<file path="config.mk">
export PLATFORM = asap7
export DESIGN_NAME = inst_boot_loader
export DESIGN_NICKNAME = d
export VERILOG_FILES = /design/src/rtl/inst_boot_loader_pkg.sv /design/src/rtl/inst_boot_loader_word_assembler.sv /design/src/rtl/inst_boot_loader.sv
export SDC_FILE = /design/constraint.sdc
export NUM_CORES = 1
export LEC_CHECK = 0
export BUFFER_PORTS_ARGS = -buffer_cell BUFx3_ASAP7_75t_R
export CAP_MARGIN = 15
export CORE_MARGIN = 2.5
export CORE_UTILIZATION = 30
export CORNER = BC
export DETAILED_ROUTE_END_ITERATION = 10
export GPL_TIMING_DRIVEN = 0
export PLACE_DENSITY_LB_ADDON = 0.08
export SYNTH_ARGS = -nofsm -noshare
export SYNTH_HDL_FRONTEND = slang
export SYNTH_SLANG_ARGS = --single-unit
</file>
<file path="constraint.sdc">
# times in ps, capacitances in fF
create_clock -name clk -period 325 [get_ports clk]
set_input_delay 32.5 -clock clk [delete_from_list [all_inputs] [get_ports clk]]
set_output_delay 32.5 -clock clk [all_outputs]
set_load 5 [all_outputs]
</file>
<file path="src/rtl/inst_boot_loader_pkg.sv">
// rtl/inst_boot_loader_pkg.sv - shared loader states, error codes and frame marker
package inst_boot_loader_pkg;

    typedef enum logic [2:0] {
        ST_IDLE,
        ST_LEN,
        ST_DATA,
        ST_CSUM,
        ST_DONE,
        ST_ERROR
    } state_t;

    localparam logic [1:0] ERR_NONE = 2'd0;
    localparam logic [1:0] ERR_LEN  = 2'd1;
    localparam logic [1:0] ERR_CSUM = 2'd2;

    localparam logic [7:0] MAGIC_BYTE_DEFAULT = 8'hA5;

endpackage

</file>
<file path="src/rtl/inst_boot_loader_word_assembler.sv">
// rtl/inst_boot_loader_word_assembler.sv - packs payload bytes into words and registers the memory write
module inst_boot_loader_word_assembler (
    input  logic        clk,
    input  logic        reset,
    input  logic        byte_valid,
    input  logic [7:0]  byte_data,
    input  logic [31:0] byte_index,
    input  logic        byte_last,
    output logic [31:0] mem_addr,
    output logic        mem_write_enable,
    output logic [3:0]  mem_write_width,
    output logic [31:0] mem_write_data
);

    logic [31:0] asm_word;
    logic [31:0] word_next;
    logic [1:0]  lane;

    assign lane = byte_index[1:0];

    // Lane 0 starts a fresh word so unused upper lanes of a tail are zero.
    always_comb begin
        word_next = (lane == 2'd0) ? 32'd0 : asm_word;
        word_next[{lane, 3'b000} +: 8] = byte_data;
    end

    always_ff @(posedge clk) begin
        if (reset) begin
            asm_word         <= 32'd0;
            mem_addr         <= 32'd0;
            mem_write_enable <= 1'b0;
            mem_write_width  <= 4'd0;
            mem_write_data   <= 32'd0;
        end else begin
            mem_write_enable <= 1'b0;
            if (byte_valid) begin
                asm_word <= word_next;
                if (lane == 2'd3 || byte_last) begin
                    mem_write_enable <= 1'b1;
                    mem_addr         <= {byte_index[31:2], 2'b00};
                    mem_write_width  <= {2'b00, lane} + 4'd1;
                    mem_write_data   <= word_next;
                end
            end
        end
    end

endmodule

</file>
<file path="src/rtl/inst_boot_loader.sv">
// rtl/inst_boot_loader.sv - framed byte-stream loader for instruction memory with checksum and core hold
module inst_boot_loader
    import inst_boot_loader_pkg::*;
#(
    parameter int unsigned INST_SIZE_IN_BYTE = 16384,
    parameter logic [7:0]  MAGIC_BYTE        = MAGIC_BYTE_DEFAULT
) (
    input  logic        clk,
    input  logic        reset,
    input  logic        rx_valid,
    input  logic [7:0]  rx_data,
    output logic        rx_ready,
    output logic [31:0] mem_addr,
    output logic        mem_write_enable,
    output logic [3:0]  mem_write_width,
    output logic [31:0] mem_write_data,
    output logic        core_hold,
    output logic        load_done,
    output logic        load_error,
    output logic [1:0]  error_code
);

    state_t      state, state_next;
    logic [31:0] byte_count, byte_count_next;
    logic [31:0] len, len_next;
    logic [31:0] len_full;
    logic [1:0]  len_count, len_count_next;
    logic [7:0]  csum, csum_next;
    logic [1:0]  err_q, err_next;
    logic        accept;
    logic        byte_fire;
    logic        byte_last;

    assign rx_ready   = (state == ST_IDLE) || (state == ST_LEN) ||
                        (state == ST_DATA) || (state == ST_CSUM);
    assign accept     = rx_valid && rx_ready;
    assign load_done  = (state == ST_DONE);
    assign load_error = (state == ST_ERROR);
    assign core_hold  = (state != ST_DONE);
    assign error_code = err_q;
    // Length as it stands once the fourth (most significant) byte arrives.
    assign len_full   = {rx_data, len[23:0]};

    always_ff @(posedge clk) begin
        if (reset) begin
            state      <= ST_IDLE;
            byte_count <= 32'd0;
            len        <= 32'd0;
            len_count  <= 2'd0;
            csum       <= 8'd0;
            err_q      <= ERR_NONE;
        end else begin
            state      <= state_next;
            byte_count <= byte_count_next;
            len        <= len_next;
            len_count  <= len_count_next;
            csum       <= csum_next;
            err_q      <= err_next;
        end
    end

    always_comb begin
        state_next      = state;
        byte_count_next = byte_count;
        len_next        = len;
        len_count_next  = len_count;
        csum_next       = csum;
        err_next        = err_q;
        byte_fire       = 1'b0;
        byte_last       = 1'b0;
        case (state)
            ST_IDLE: begin
                if (accept && rx_data == MAGIC_BYTE) begin
                    state_next      = ST_LEN;
                    byte_count_next = 32'd0;
                    csum_next       = 8'd0;
                    len_next        = 32'd0;
                    len_count_next  = 2'd0;
                end
            end
            ST_LEN: begin
                if (accept) begin
                    len_next[{len_count, 3'b000} +: 8] = rx_data;
                    len_count_next = len_count + 2'd1;
                    if (len_count == 2'd3) begin
                        if (len_full > INST_SIZE_IN_BYTE) begin
                            state_next = ST_ERROR;
                            err_next   = ERR_LEN;
                        end else if (len_full == 32'd0) begin
                            state_next = ST_CSUM;
                        end else begin
                            state_next = ST_DATA;
                        end
                    end
                end
            end
            ST_DATA: begin
                if (accept) begin
                    byte_fire       = 1'b1;
                    byte_last       = (byte_count == len - 32'd1);
                    csum_next       = csum + rx_data;
                    byte_count_next = byte_count + 32'd1;
                    if (byte_last) begin
                        state_next = ST_CSUM;
                    end
                end
            end
            ST_CSUM: begin
                if (accept) begin
                    if (rx_data == csum) begin
                        state_next = ST_DONE;
                    end else begin
                        state_next = ST_ERROR;
                        err_next   = ERR_CSUM;
                    end
                end
            end
            default: ;
        endcase
    end

    inst_boot_loader_word_assembler u_word_assembler (
        .clk              (clk),
        .reset            (reset),
        .byte_valid       (byte_fire),
        .byte_data        (rx_data),
        .byte_index       (byte_count),
        .byte_last        (byte_last),
        .mem_addr         (mem_addr),
        .mem_write_enable (mem_write_enable),
        .mem_write_width  (mem_write_width),
        .mem_write_data   (mem_write_data)
    );

endmodule

</file>
== Word-level counts from Yosys, hierarchy flattened ==
Index checks and enable logic that the tools add are counted.

* Input port bits: 11
* Bits in registers: 178
* Logic and storage cells: 97
* Output and inout port bits: 75

* Reductions and logical operators: 19
* Bitwise logic cells: 1
* Magnitude comparators: 1
* Equal/unequal tests: 19
* Shift operators: 4
* Multiplexer cells: 35
* Add/subtract/negate cells: 7

{| class="wikitable"
|+ Operator list
! cell !! count
|-
| 2-to-1 mux 32 bit || 4
|-
| case mux 32 bit (2 select lines) || 2
|-
| bitwise mux 32 bit || 2
|-
| variable shift 8 x 7 -> 32 bit, first input constant || 2
|-
| variable part select 8 x 7 -> 32 bit || 2
|-
| adder 32 x 1 -> 32 bit, second input constant || 1
|-
| == test 32 bit || 1
|-
| > comparator 32 x 15 -> 1 bit, second input constant || 1
|-
| logical NOT 32 bit || 1
|-
| subtractor 32 x 1 -> 32 bit, second input constant || 1
|-
| 2-to-1 mux 3 bit || 7
|-
| 2-to-1 mux 8 bit || 2
|-
| case mux 8 bit (2 select lines) || 1
|-
| 2-to-1 mux 2 bit || 7
|-
| negator 5 -> 7 bit || 2
|-
| case mux 3 bit (4 select lines) || 1
|-
| adder 8 bit || 1
|-
| == test 8 bit || 1
|-
| == test 8 bit, second input constant || 1
|-
| != test 2 x 1 -> 1 bit, second input constant || 4
|-
| != test 2 bit, second input constant || 4
|-
| case mux 2 bit (2 select lines) || 2
|-
| 2-to-1 mux 1 bit || 7
|-
| AND reduction 7 bit || 1
|-
| 18 further kinds || 28
|}

== Longest topological paths before layout ==
Gate-level depths: netlist of run 1.

* Word-level depth: 9
* Gate-level depth with buffers: 14

== By module ==
Synthesis of run 1 repeated with hierarchy kept, for this count alone.

* Cells, all modules: 1132
* Area total of the unflattened synthesis: 142.505 um2

{| class="wikitable"
|+ Modules (own cells, without submodules)
! module !! area each (um2) !! times used !! seq. area each (um2) !! cells an instance
|-
| inst_boot_loader || 77.813 || 1 || 23.036 || 625
|-
| inst_boot_loader_word_assembler || 64.691 || 1 || 28.577 || 507
|}

== Least setup slack after synthesis of run 1 ==
OpenSTA, ideal clock, no wires.

* Kind: register -> register
* From: reg len[9]
* To: reg u_word_assembler.mem_addr[28]
* Required time: 309.8 ps
* Path slack: 9.1 ps
* Cell stages (with the launch flop): 12
* Buffers on the path: 3
* Arrival: 300.7 ps
* Path through: DFFHQNx1 AND4x1 BUFx3 AND4x1 AND5x1 XNOR2x2 OR5x2 NOR3x1 BUFx6f BUFx6f AO221x1 OA211x2

* Word-level cells in the longest chain between the ends: 6

{| class="wikitable"
|+ RTL lines
! element !! line !! source
|-
| start: declaration || inst_boot_loader.sv:25 || <nowiki>logic [31:0] len, len_next;</nowiki>
|-
| start signal: assignment || inst_boot_loader.sv:55 || <nowiki>len <= len_next;</nowiki>
|-
| subtractor 32 x 1 -> 32 bit || inst_boot_loader.sv:100 || <nowiki>byte_last = (byte_count == len - 32'd1);</nowiki>
|-
| == test 32 bit || inst_boot_loader.sv:100 ||
|-
| 2-to-1 mux 1 bit || inst_boot_loader.sv:98 || <nowiki>if (accept) begin</nowiki>
|-
| 2-to-1 mux 1 bit || inst_boot_loader.sv:71 || <nowiki>case (state)</nowiki>
|-
| logical OR 1 bit || inst_boot_loader_word_assembler.sv:38 || <nowiki>if (lane == 2'd3 || byte_last) begin</nowiki>
|-
| AND reduction 2 bit (no source line) || - ||
|-
| end signal: assignment || inst_boot_loader_word_assembler.sv:40 || <nowiki>mem_addr <= {byte_index[31:2], 2'b00};</nowiki>
|-
| end: declaration || inst_boot_loader_word_assembler.sv:9 || <nowiki>output logic [31:0] mem_addr,</nowiki>
|}

Every way passes these cells.
A chain may end at the register's enable or synchronous reset.

== Worst setup path after layout of run 1 ==
* From: reg len[1]
* To: reg u_word_assembler.mem_addr[28]

The elaborated chain is that of the path after synthesis.

==> results of run 1 <==
state kept, by name, summed over array words and instances (netlist names), 3 cells and up:
register / count
u_word_assembler.asm_word: 32
csum: 8
u_word_assembler.mem_write_width: 3
state: 3
byte_count: 32
u_word_assembler.mem_addr: 30
u_word_assembler.mem_write_data: 32
len: 32
placed cells by master (no fill, tap or decap), types with 26 or more instances in the layout:
cell / instances
BUFx2: 76
OR2x2: 26
OA211x2: 101
NAND2x1: 39
AND2x2: 55
INVx1: 152
BUFx3: 106
AO21x1: 69
AO221x1: 62
NOR2x1: 60
XNOR2x2: 49
AND3x1: 48
OR3x1: 32
DFFHQNx1: 173
area by class of cell:
cell class	count	area, µm²
tie cells	3	0.131
well taps	160	4.67
inverters	152	6.65
clock inverters	6	0.773
clock buffers	25	7.67
multi-input cells	711	78.6
fillers	2335	304
flip-flops and latches	177	51.7
plain buffers	100	9.67
repair buffers	106	9.55
synthesized netlist by cell type (all sizes together):
master and number:
AND4 23, AND2 56, AO211 1, XNOR2 50, AOI21 17, BUF 100, DFFHQN 177, NOR3 2
AO221 62, NAND2 39, NOR2 60, MAJ 4, AND5 10, AO32 14, OAI21 11, AO22 14
AOI211 1, AOI22 2, OA211 101, AO21 69, XOR2 12, INV 152, OAI22 3, TIELO 1
NAND3 1, OR2 26, OR3 34, OA31 1, OA21 17, FA 4, OR4 16, AND3 49
OR5 12
per-layer routing:
metal | vias up | track usage [%] | part of all wire (%)
M1 | 4243 | - | -
M2 | 6260 | 16.7 | 45
M7 | - | 0 | 0
M5 | 0 | 1.79 | 2.6
M3 | 533 | 13.0 | 46
M4 | 87 | 2.57 | 7.0
M6 | 0 | 0 | 0
worst min-delay path, delay by kind of cell:
family	cells	cell delay, ps
buffers and inverters	1	12
AND/OR/NAND/NOR	1	14
adder cells (fa/ha/maj)	1	15
AO/OA/AOI/OAI	1	8
worst max-delay path by stage:
stage                              from                                          endpoint  slack, ps  cells after the start
finish              len[1]$_SDFFE_PP0P_        u_word_assembler.mem_addr[28]$_SDFFE_PP0P_         -4                     12
global route        len[1]$_SDFFE_PP0P_        u_word_assembler.mem_addr[28]$_SDFFE_PP0P_        -14                     12
CTS                 len[1]$_SDFFE_PP0P_  u_word_assembler.mem_write_data[27]$_SDFFE_PP0P_         -2                     12
detailed placement  len[9]$_SDFFE_PP0P_        u_word_assembler.mem_addr[30]$_SDFFE_PP0P_        -26                     13
global placement    len[9]$_SDFFE_PP0P_        u_word_assembler.mem_addr[30]$_SDFFE_PP0P_        -28                     13
floorplan           len[9]$_SDFFE_PP0P_        u_word_assembler.mem_addr[28]$_SDFFE_PP0P_          9                     11
metrics by stage:
step,power (W),worst slack [ps]
6_report,0.00196,-4.04
3_3_place_gp,0.000908,-28.2
2_1_floorplan,0.000890,9.07
5_1_grt,0.00201,-14.1
3_5_place_dp,0.000908,-25.8
4_1_cts,0.00198,-2.14
cell families (layout without fill, tap and decap cells):
| logic type | Yosys count | count (layout) | synth area share (%) |
|---|---|---|---|
| AO/OA/AOI/OAI | 313 | 313 | 25.3 |
| XOR/XNOR | 62 | 62 | 6.88 |
| adder cells (fa/ha/maj) | 8 | 8 | 0.926 |
| buffers and inverters | 252 | 389 | 10.4 |
| flip-flops | 177 | 177 | 35.6 |
| other | 1 | 3 | 0.0302 |
| AND/OR/NAND/NOR | 328 | 328 | 20.8 |
what timing repair did:
item                       CTS  global route
hold endpoints to repair     1             0
setup endpoints to repair   62            66
resized for setup           24            18
pin swaps                    9             1
hold buffers                 1             0
cloned                       1             2
setup buffers               18             4
report_power, final:
group	switching, W	internal [W]	total (W)
Sequential	0.000000163	0.000823	0.000824
Clock	0.000382	0.000695	0.00108
Combinational	0.0000395	0.0000204	0.0000600
==> results.py, run 1 <==
metrics = {
    "sta": {
        "rsz0062_at_grt": "yes",
        "hold_violations": 0,
        "fin_ws_ps": -4.04,
        "clock.fmax_mhz": 3040,
        "maxSlewViolCount": 0,
        "setup_viol": 38,
        "tns_ps": -70.6,
        "tightestPinTransition_ps": 63.7,
        "hold_ws_ps": 9.30,
        "post-route-period-util_pct": 101,
        "slew_headroom_pct": 80.1,
        "fin_worst_skew_ps": 6.03,
        "min_period_ps": 329,
    },
    "drt": {
        "ant_nets": 0,
        "dr_wl_m4_um": 302,
        "vias_per_cell": 7.72,
        "drt-total-wl_um": 4330,
        "wl_m3_um": 1980,
        "first_iter_violations": 312,
        "drt-m2-wl_um": 1930,
        "routedWlPerCell_um": 3.01,
        "firstDrtPassIters": 4,
        "drc": 0,
        "vias": 11100,
    },
    "logic_synthesis": {
        "ys_warn_count": 1,
        "synthTopCellsByArea": "DFFHQNx1, OA211x2, AO221x1, XNOR2x2, INVx1",
        "synth_area_um2": 145,
        "synth.avg_cell_area_um2": 0.127,
        "ys_ff_latch": 177,
        "syn-instance-count": 1141,
        "yosysTopAreaCell": "DFFHQNx1",
        "ys_types": 40,
        "synth-seq-area-share_pct": 35.6,
        "yosys.area.top_type_share_pct": 35.6,
    },
    "clock_tree": {
        "cts_buffers": 17,
        "htree_levels": 4,
        "clk_pin_slew_ps": 11,
        "clockRootBuffer": "BUFx8",
        "cts_buffer_depth": 2,
        "clock_latency_ps": 63,
        "cts_tree": "done",
        "cts_sinks": 177,
    },
    "die": {
        "start_util_pct": 30.6,
        "rows": 80,
        "pin_count": 86,
        "die_h_um": 27.0,
        "die_w_um": 27.0,
        "dieArea_um2": 727,
        "coreArea_um2": 474,
    },
    "setup_path": {
        "cp_num_buf_inv": 4,
        "crit_chain": "BUFx3, AND4x1, BUFx6f, AND4x1, XNOR2x2, OR5x1, OR5x1, NOR3x2, AOI21x1, BUFx6f, BUFx12f, OA211x2",
        "cp.arrival_ps": 387,
        "reg2reg_slack_ps": -4,
        "crit_path_max_incr_delay_ps": 40,
        "worst_setup_path_end_kind": "flip-flop",
        "crit_type": "reg2reg",
        "crit_path_top_delay_cell": "OR5x1",
        "r2r-start": "len[1]$_SDFFE_PP0P_",
        "r2r_cells": 12,
        "r2r-end": "u_word_assembler.mem_addr[28]$_SDFFE_PP0P_",
        "cpLargestDelayFamily": "simple AND/OR/NAND/NOR gates",
        "path_max_fanout": 10,
        "start_kind": "flip-flop",
        "worst_ep_required_time_ps": 383,
    },
    "global_routing": {
        "grt_usage_pct": 6.99,
        "grt_max_degree": 17,
        "grt_overflow": 0,
        "grt_pass1_wl_um": 6140,
        "grt_pass1_vias": 9792,
    },
    "outcome": {
        "outcome": "finished with violations",
        "violations": "negative setup slack",
    },
    "placement": {
        "dp_hpwl_um": 3130,
        "place_area_um2": 157,
        "place_inst": 1383,
        "place.gp.congestion": 0.546,
        "io_buffers": 80,
    },
    "hold_path": {
        "holdPathStages": 4,
        "hold_class": "in2reg",
        "hold_start": "rx_data[4]",
        "hold_end": "csum[4]$_SDFFE_PP0P_",
    },
    "finish": {
        "stdcell_area_um2": 169,
        "n_antenna_cell": 0,
        "instances_no_fill": 1440,
        "nNetsFinal": 1283,
        "utilization_pct": 35.8,
        "layout-drive-gt1-share_pct": 40.2,
        "areaGrowthSynthToFinish_pct": 17.0,
    },
    "pwr": {
        "power_density_nw_per_um2": 11600,
        "ir_worst_vdd_mv": 8.64,
        "p_leak_nw": 129,
    },
    "run": {
        "maxCapViolations": 0,
    },
}
Note: power is estimated with default switching activity, not from simulation.
==> run 2, diff against run 1 <==
--- a/config.mk
+++ b/config.mk
@@ -10,9 +10,11 @@
 export CORE_MARGIN = 2.5
 export CORE_UTILIZATION = 30
 export CORNER = BC
+export CTS_CLUSTER_SIZE = 10
 export DETAILED_ROUTE_END_ITERATION = 10
 export GPL_TIMING_DRIVEN = 0
-export PLACE_DENSITY_LB_ADDON = 0.08
+export PLACE_DENSITY_LB_ADDON = 0.2
 export SYNTH_ARGS = -nofsm -noshare
 export SYNTH_HDL_FRONTEND = slang
 export SYNTH_SLANG_ARGS = --single-unit
+export TNS_END_PERCENT = 100
==> results.py, run 2 (synthesized netlist as in run 1, its figures left out) <==
metrics = {
    "sta": {
        "slew_headroom_pct": 80.6,
        "hold_ws_ps": 6.14,
        "maxSlewViolCount": 0,
        "setup_viol": 25,
        "min_period_ps": 328,
        "fin_ws_ps": -3.13,
        "tightestPinTransition_ps": 62.2,
        "post-route-period-util_pct": 101,
        "rsz0062_at_grt": "yes",
        "fin_worst_skew_ps": 6.37,
        "hold_violations": 0,
        "tns_ps": -34.4,
        "clock.fmax_mhz": 3050,
    },
    "finish": {
        "areaGrowthSynthToFinish_pct": 16.8,
        "n_antenna_cell": 0,
        "final_common_cell": "DFFHQNx1",
        "multiInputGateArea_um2": 78.4,
        "layout-drive-gt1-share_pct": 40.2,
        "fillers": 2286,
        "nNetsFinal": 1285,
        "stdcell_area_um2": 169,
        "final-seq-area_um2": 51.7,
        "most-common-layout-cells": "DFFHQNx1, INVx1, BUFx3, OA211x2, BUFx2",
    },
    "die": {
        "coreArea_um2": 474,
        "die_h_um": 27.0,
        "rows": 80,
        "start_util_pct": 30.6,
        "die_w_um": 27.0,
        "dieArea_um2": 727,
        "pin_count": 86,
    },
    "pwr": {
        "fin_total_pwr_w": 0.00189,
        "power_density_nw_per_um2": 11200,
        "combPwrFrac_pct": 3.1,
        "power.switching_w": 0.000416,
        "intPower_w": 0.00148,
        "clkPwrFrac_pct": 53.4,
        "switching_share_pct": 22.0,
        "ir_worst_vdd_mv": 6.14,
        "seq_power_share_pct": 43.5,
        "p_leak_nw": 129,
    },
    "placement": {
        "io_buffers": 80,
        "dp_hpwl_um": 2990,
        "place.gp.congestion": 0.554,
        "place_area_um2": 157,
    },
    "hold_path": {
        "holdPathStages": 3,
        "hold_class": "in2reg",
    },
    "drt": {
        "vias": 11200,
        "first_iter_violations": 348,
        "drc": 0,
        "vias_per_cell": 7.75,
        "firstDrtPassIters": 5,
        "drt-total-wl_um": 4090,
        "routedWlPerCell_um": 2.83,
        "ant_nets": 0,
    },
    "setup_path": {
        "worst_ep_required_time_ps": 376,
        "start_kind": "flip-flop",
        "r2r_cells": 12,
        "cp.arrival_ps": 379,
        "worst_setup_path_end_kind": "flip-flop",
        "path_max_fanout": 5,
        "crit_type": "reg2reg",
    },
    "global_routing": {
        "grt_overflow": 0,
        "grt_pass1_wl_um": 5860,
        "grt_pass1_vias": 9717,
        "grt_usage_pct": 6.57,
        "grt_max_degree": 17,
    },
    "clock_tree": {
        "clk_pin_slew_ps": 11,
        "cts_tree": "done",
        "clockRootBuffer": "BUFx8",
        "cts_hold_buf": 0,
        "cts_buffers": 17,
        "cts_sinks": 177,
        "clock_latency_ps": 63,
        "cts_buffer_depth": 2,
        "htree_levels": 4,
    },
    "run": {
        "maxCapViolations": 0,
    },
    "outcome": {
        "outcome": "finished with violations",
        "violations": "negative setup slack",
    },
}
-- run 2: cell count changes in the layout (fill, tap and decap cells not counted), moves of 2 or more --
| cell | previous run | this run |
|---|---|---|
| BUFx4f | 2 | 5 |
| INVx5 | 0 | 2 |
| INVx6 | 2 | 0 |
| BUFx12 | 4 | 2 |
-- run 2: cell type report --
class                      instances  area share (%)
inverter                         152            3.93
multi-input combinational        711            46.3
clock inverter                     7           0.629
sequential                       177            30.5
tie                                3          0.0776
buffer                           100            5.78
clock buffer                      25            4.18
tap                              160            2.76
timing repair buffer             108            5.77
-- run 2: metrics by stage --
step	worst slack (ps)	std cells	util, %
final	-3.13	1443	35.7
after global routing	-11.9	1443	35.7
after CTS	-4.18	1423	35.1
after detailed placement	-20.2	1383	33.1
after global placement	-21.6	1383	33.1
after floorplan	9.07	1143	-
-- run 2: critical path, cell delays in order (launching register included) --
cell and delay, ps:
DFFHQNx1 38, BUFx6f 15, AND4x1 28, BUFx6f 16, AND4x1 25, XNOR2x2 26
OR5x1 30, OR5x1 33, NOR3x1 21, BUFx6f 20, BUFx6f 18, AO221x1 17
OA211x2 20
-- run 2: per-layer routing --
metal / track usage, % / routed length (µm) / vias to the layer above
M7: 0 / 0 / -
M6: 0 / 0 / 0
M5: 1.77 / 91 / 0
M4: 2.49 / 335 / 72
M3: 12.3 / 1900 / 537
M2: 15.4 / 1770 / 6318
M1: - / - / 4250
-- run 2: path summary, 6_finish.rpt --
check                                                   startpoint                                          endpoint  slack, ps
setup reg to reg                               len[0]$_SDFFE_PP0P_  u_word_assembler.mem_write_data[22]$_SDFFE_PP0P_         -3
hold reg to reg   u_word_assembler.mem_write_width[2]$_SDFFE_PP0P_  u_word_assembler.mem_write_width[2]$_SDFFE_PP0P_         48
setup / recovery                               len[0]$_SDFFE_PP0P_  u_word_assembler.mem_write_data[22]$_SDFFE_PP0P_         -3
hold / removal                                               reset                       byte_count[27]$_SDFFE_PP0P_          6
-- run 2: repair_timing --
item                                    4_1_cts  5_1_grt
resized for setup                            21       24
endpoints found under the setup margin       63       66
hold endpoints to repair                      0        0
pin swaps                                     2       18
setup buffers                                 8       14
gates cloned                                  0        6
-- run 2: power groups by stage --
| stage | Clock, W | Combinational (W) | Sequential [W] |
|---|---|---|---|
| 2_1_floorplan | 0 | 0.0000414 | 0.000849 |
| 3_3_place_gp | 0 | 0.0000582 | 0.000849 |
| 3_5_place_dp | 0 | 0.0000584 | 0.000849 |
| 4_1_cts | 0.00102 | 0.0000586 | 0.000824 |
| 5_1_grt | 0.00105 | 0.0000615 | 0.000823 |
| 6_report | 0.00101 | 0.0000590 | 0.000823 |
==> run 3, diff against run 2 <==
--- a/config.mk
+++ b/config.mk
@@ -8,7 +8,7 @@
 export BUFFER_PORTS_ARGS = -buffer_cell BUFx3_ASAP7_75t_R
 export CAP_MARGIN = 15
 export CORE_MARGIN = 2.5
-export CORE_UTILIZATION = 30
+export CORE_UTILIZATION = 55
 export CORNER = BC
 export CTS_CLUSTER_SIZE = 10
 export DETAILED_ROUTE_END_ITERATION = 10
==> results.py, run 3 (synthesized netlist as in run 1, its figures left out) <==
metrics = {
    "setup_path": {
        "r2r_cells": 12,
        "cp.arrival_ps": 382,
        "crit_type": "reg2reg",
        "r2r-start": "len[0]$_SDFFE_PP0P_",
        "path_max_fanout": 10,
        "worst_ep_required_time_ps": 380,
        "reg2reg_slack_ps": -1,
        "worst_setup_path_end_kind": "flip-flop",
        "r2r-end": "u_word_assembler.mem_write_data[13]$_SDFFE_PP0P_",
        "start_kind": "flip-flop",
    },
    "pwr": {
        "seq_power_share_pct": 50.2,
        "ir_worst_vdd_mv": 4.86,
        "clkPwrFrac_pct": 46.3,
        "power_density_nw_per_um2": 9870,
        "switching_share_pct": 25.7,
        "power.switching_w": 0.000419,
        "fin_total_pwr_w": 0.00163,
        "combPwrFrac_pct": 3.6,
        "p_leak_nw": 124,
        "intPower_w": 0.00121,
    },
    "die": {
        "start_util_pct": 56.3,
        "die_w_um": 21.2,
        "die_h_um": 21.2,
        "pin_count": 86,
        "rows": 59,
        "dieArea_um2": 451,
        "coreArea_um2": 257,
    },
    "drt": {
        "wl_m3_um": 1650,
        "firstDrtPassIters": 4,
        "top_layer": "M5",
        "vias": 11200,
        "first_iter_violations": 403,
        "drt-total-wl_um": 3580,
        "drc": 0,
        "ant_nets": 0,
        "routedWlPerCell_um": 2.58,
        "dr_wl_m4_um": 465,
        "drt-m2-wl_um": 1380,
        "vias_per_cell": 8.09,
    },
    "hold_path": {
        "hold_end": "csum[4]$_SDFFE_PP0P_",
        "holdPathStages": 4,
        "hold_start": "rx_data[4]",
        "hold_class": "in2reg",
    },
    "finish": {
        "n_antenna_cell": 0,
        "final_common_cell": "DFFHQNx1",
        "layout-drive-gt1-share_pct": 39.7,
        "utilization_pct": 64.4,
        "fillers": 1350,
        "areaGrowthSynthToFinish_pct": 14.3,
        "nNetsFinal": 1273,
        "most-common-layout-cells": "DFFHQNx1, INVx1, OA211x2, BUFx3, BUFx2",
    },
    "sta": {
        "clock.fmax_mhz": 3070,
        "fin_worst_skew_ps": 5.10,
        "slew_headroom_pct": 80.0,
        "post-route-period-util_pct": 100,
        "fin_ws_ps": -1.19,
        "maxSlewViolCount": 0,
        "tightestPinTransition_ps": 63.9,
        "setup_viol": 11,
        "hold_violations": 0,
        "min_period_ps": 326,
        "rsz0062_at_grt": "yes",
    },
    "run": {
        "maxCapViolations": 0,
    },
    "global_routing": {
        "grt_pass1_wl_um": 5330,
        "grt_max_degree": 19,
        "grt_pass1_vias": 9657,
        "grt_usage_pct": 9.09,
        "grt_overflow": 0,
    },
    "clock_tree": {
        "cts_tree": "done",
        "cts_buffers": 17,
        "cts_sinks": 177,
        "cts_buffer_depth": 2,
        "clk_pin_slew_ps": 15,
        "clockRootBuffer": "BUFx4",
        "htree_levels": 4,
        "clock_latency_ps": 65,
    },
    "placement": {
        "place.gp.congestion": 0.606,
        "dp_hpwl_um": 2600,
        "io_buffers": 80,
    },
    "outcome": {
        "violations": "negative setup slack",
        "outcome": "finished with violations",
    },
}
[run 3: cell count changes in the layout (fill, tap and decap cells not counted), sizes merged]
cell     change
BUF         -18
CKINVDC      +6
[run 3: worst max path at each step]
stage	cells past startpoint	start	endpoint	slack, ps
global route	12	len[1]$_SDFFE_PP0P_	u_word_assembler.mem_write_data[16]$_SDFFE_PP0P_	-9
floorplan	11	len[9]$_SDFFE_PP0P_	u_word_assembler.mem_addr[28]$_SDFFE_PP0P_	9
detailed placement	11	len[9]$_SDFFE_PP0P_	u_word_assembler.mem_addr[29]$_SDFFE_PP0P_	-17
finish	12	len[0]$_SDFFE_PP0P_	u_word_assembler.mem_write_data[13]$_SDFFE_PP0P_	-1
CTS	14	len[8]$_SDFFE_PP0P_	u_word_assembler.mem_write_data[8]$_SDFFE_PP0P_	0.7
global placement	11	len[9]$_SDFFE_PP0P_	u_word_assembler.mem_addr[29]$_SDFFE_PP0P_	-16
[run 3: what timing repair did]
action                                  CTS  global route
hold endpoints to repair                  2             0
setup buffers                             6             5
resized for setup                        24            16
hold buffers                              1             0
cloned                                    3             1
pin swaps                                 4            14
endpoints found under the setup margin   62            67
[run 3: critical path: stages (launching register included)]
cell and delay [ps]:
DFFHQNx1 40, BUFx6f 15, AND4x1 23, BUFx6f 16, AND4x1 27, XNOR2x2 26
OR5x1 30, OR5x1 40, NOR3x2 17, BUFx6f 18, BUFx12f 17, AO221x1 17
OA211x2 20
[run 3: per-layer routing]
metal | track usage, % | vias to the layer above
M4 | 2.84 | 87
M2 | 21.9 | 6122
M5 | 1.85 | 0
M6 | 0 | 0
M1 | - | 4223
M7 | 0 | -
M3 | 17.5 | 802
[run 3: power by group through the flow]
stage,Combinational (W),Sequential (W),Clock (W)
after global routing,0.0000599,0.000819,0.000784
after detailed placement,0.0000566,0.000849,0
final,0.0000581,0.000820,0.000756
after CTS,0.0000571,0.000821,0.000759
after global placement,0.0000563,0.000849,0
after floorplan,0.0000414,0.000849,0
[run 3: layout make-up]
class	count	area, µm²	share of cell area (%)
inverter	152	6.65	4.02
clock buffer	19	3.88	2.34
timing repair buffer	96	8.59	5.19
buffer	100	9.54	5.76
clock inverter	13	3.22	1.95
sequential	177	51.7	31.2
tap	118	3.44	2.08
tie	3	0.131	0.0792
multi-input combinational	711	78.5	47.4
[run 3: stage by stage]
step / std cells / hold slack (ps) / cell area [µm²] / setup WS [ps] / TNS, ps
final: 1389 / 5.23 / 166 / -1.19 / -5.79
after global routing: 1389 / 4.92 / 166 / -9.19 / -309
after CTS: 1383 / 4.07 / 164 / 0.711 / 0
after detailed placement: 1341 / 49.0 / 155 / -17.3 / -739
after global placement: 1341 / 47.4 / 155 / -16.2 / -686
after floorplan: 1143 / 44.2 / 145 / 9.07 / 0
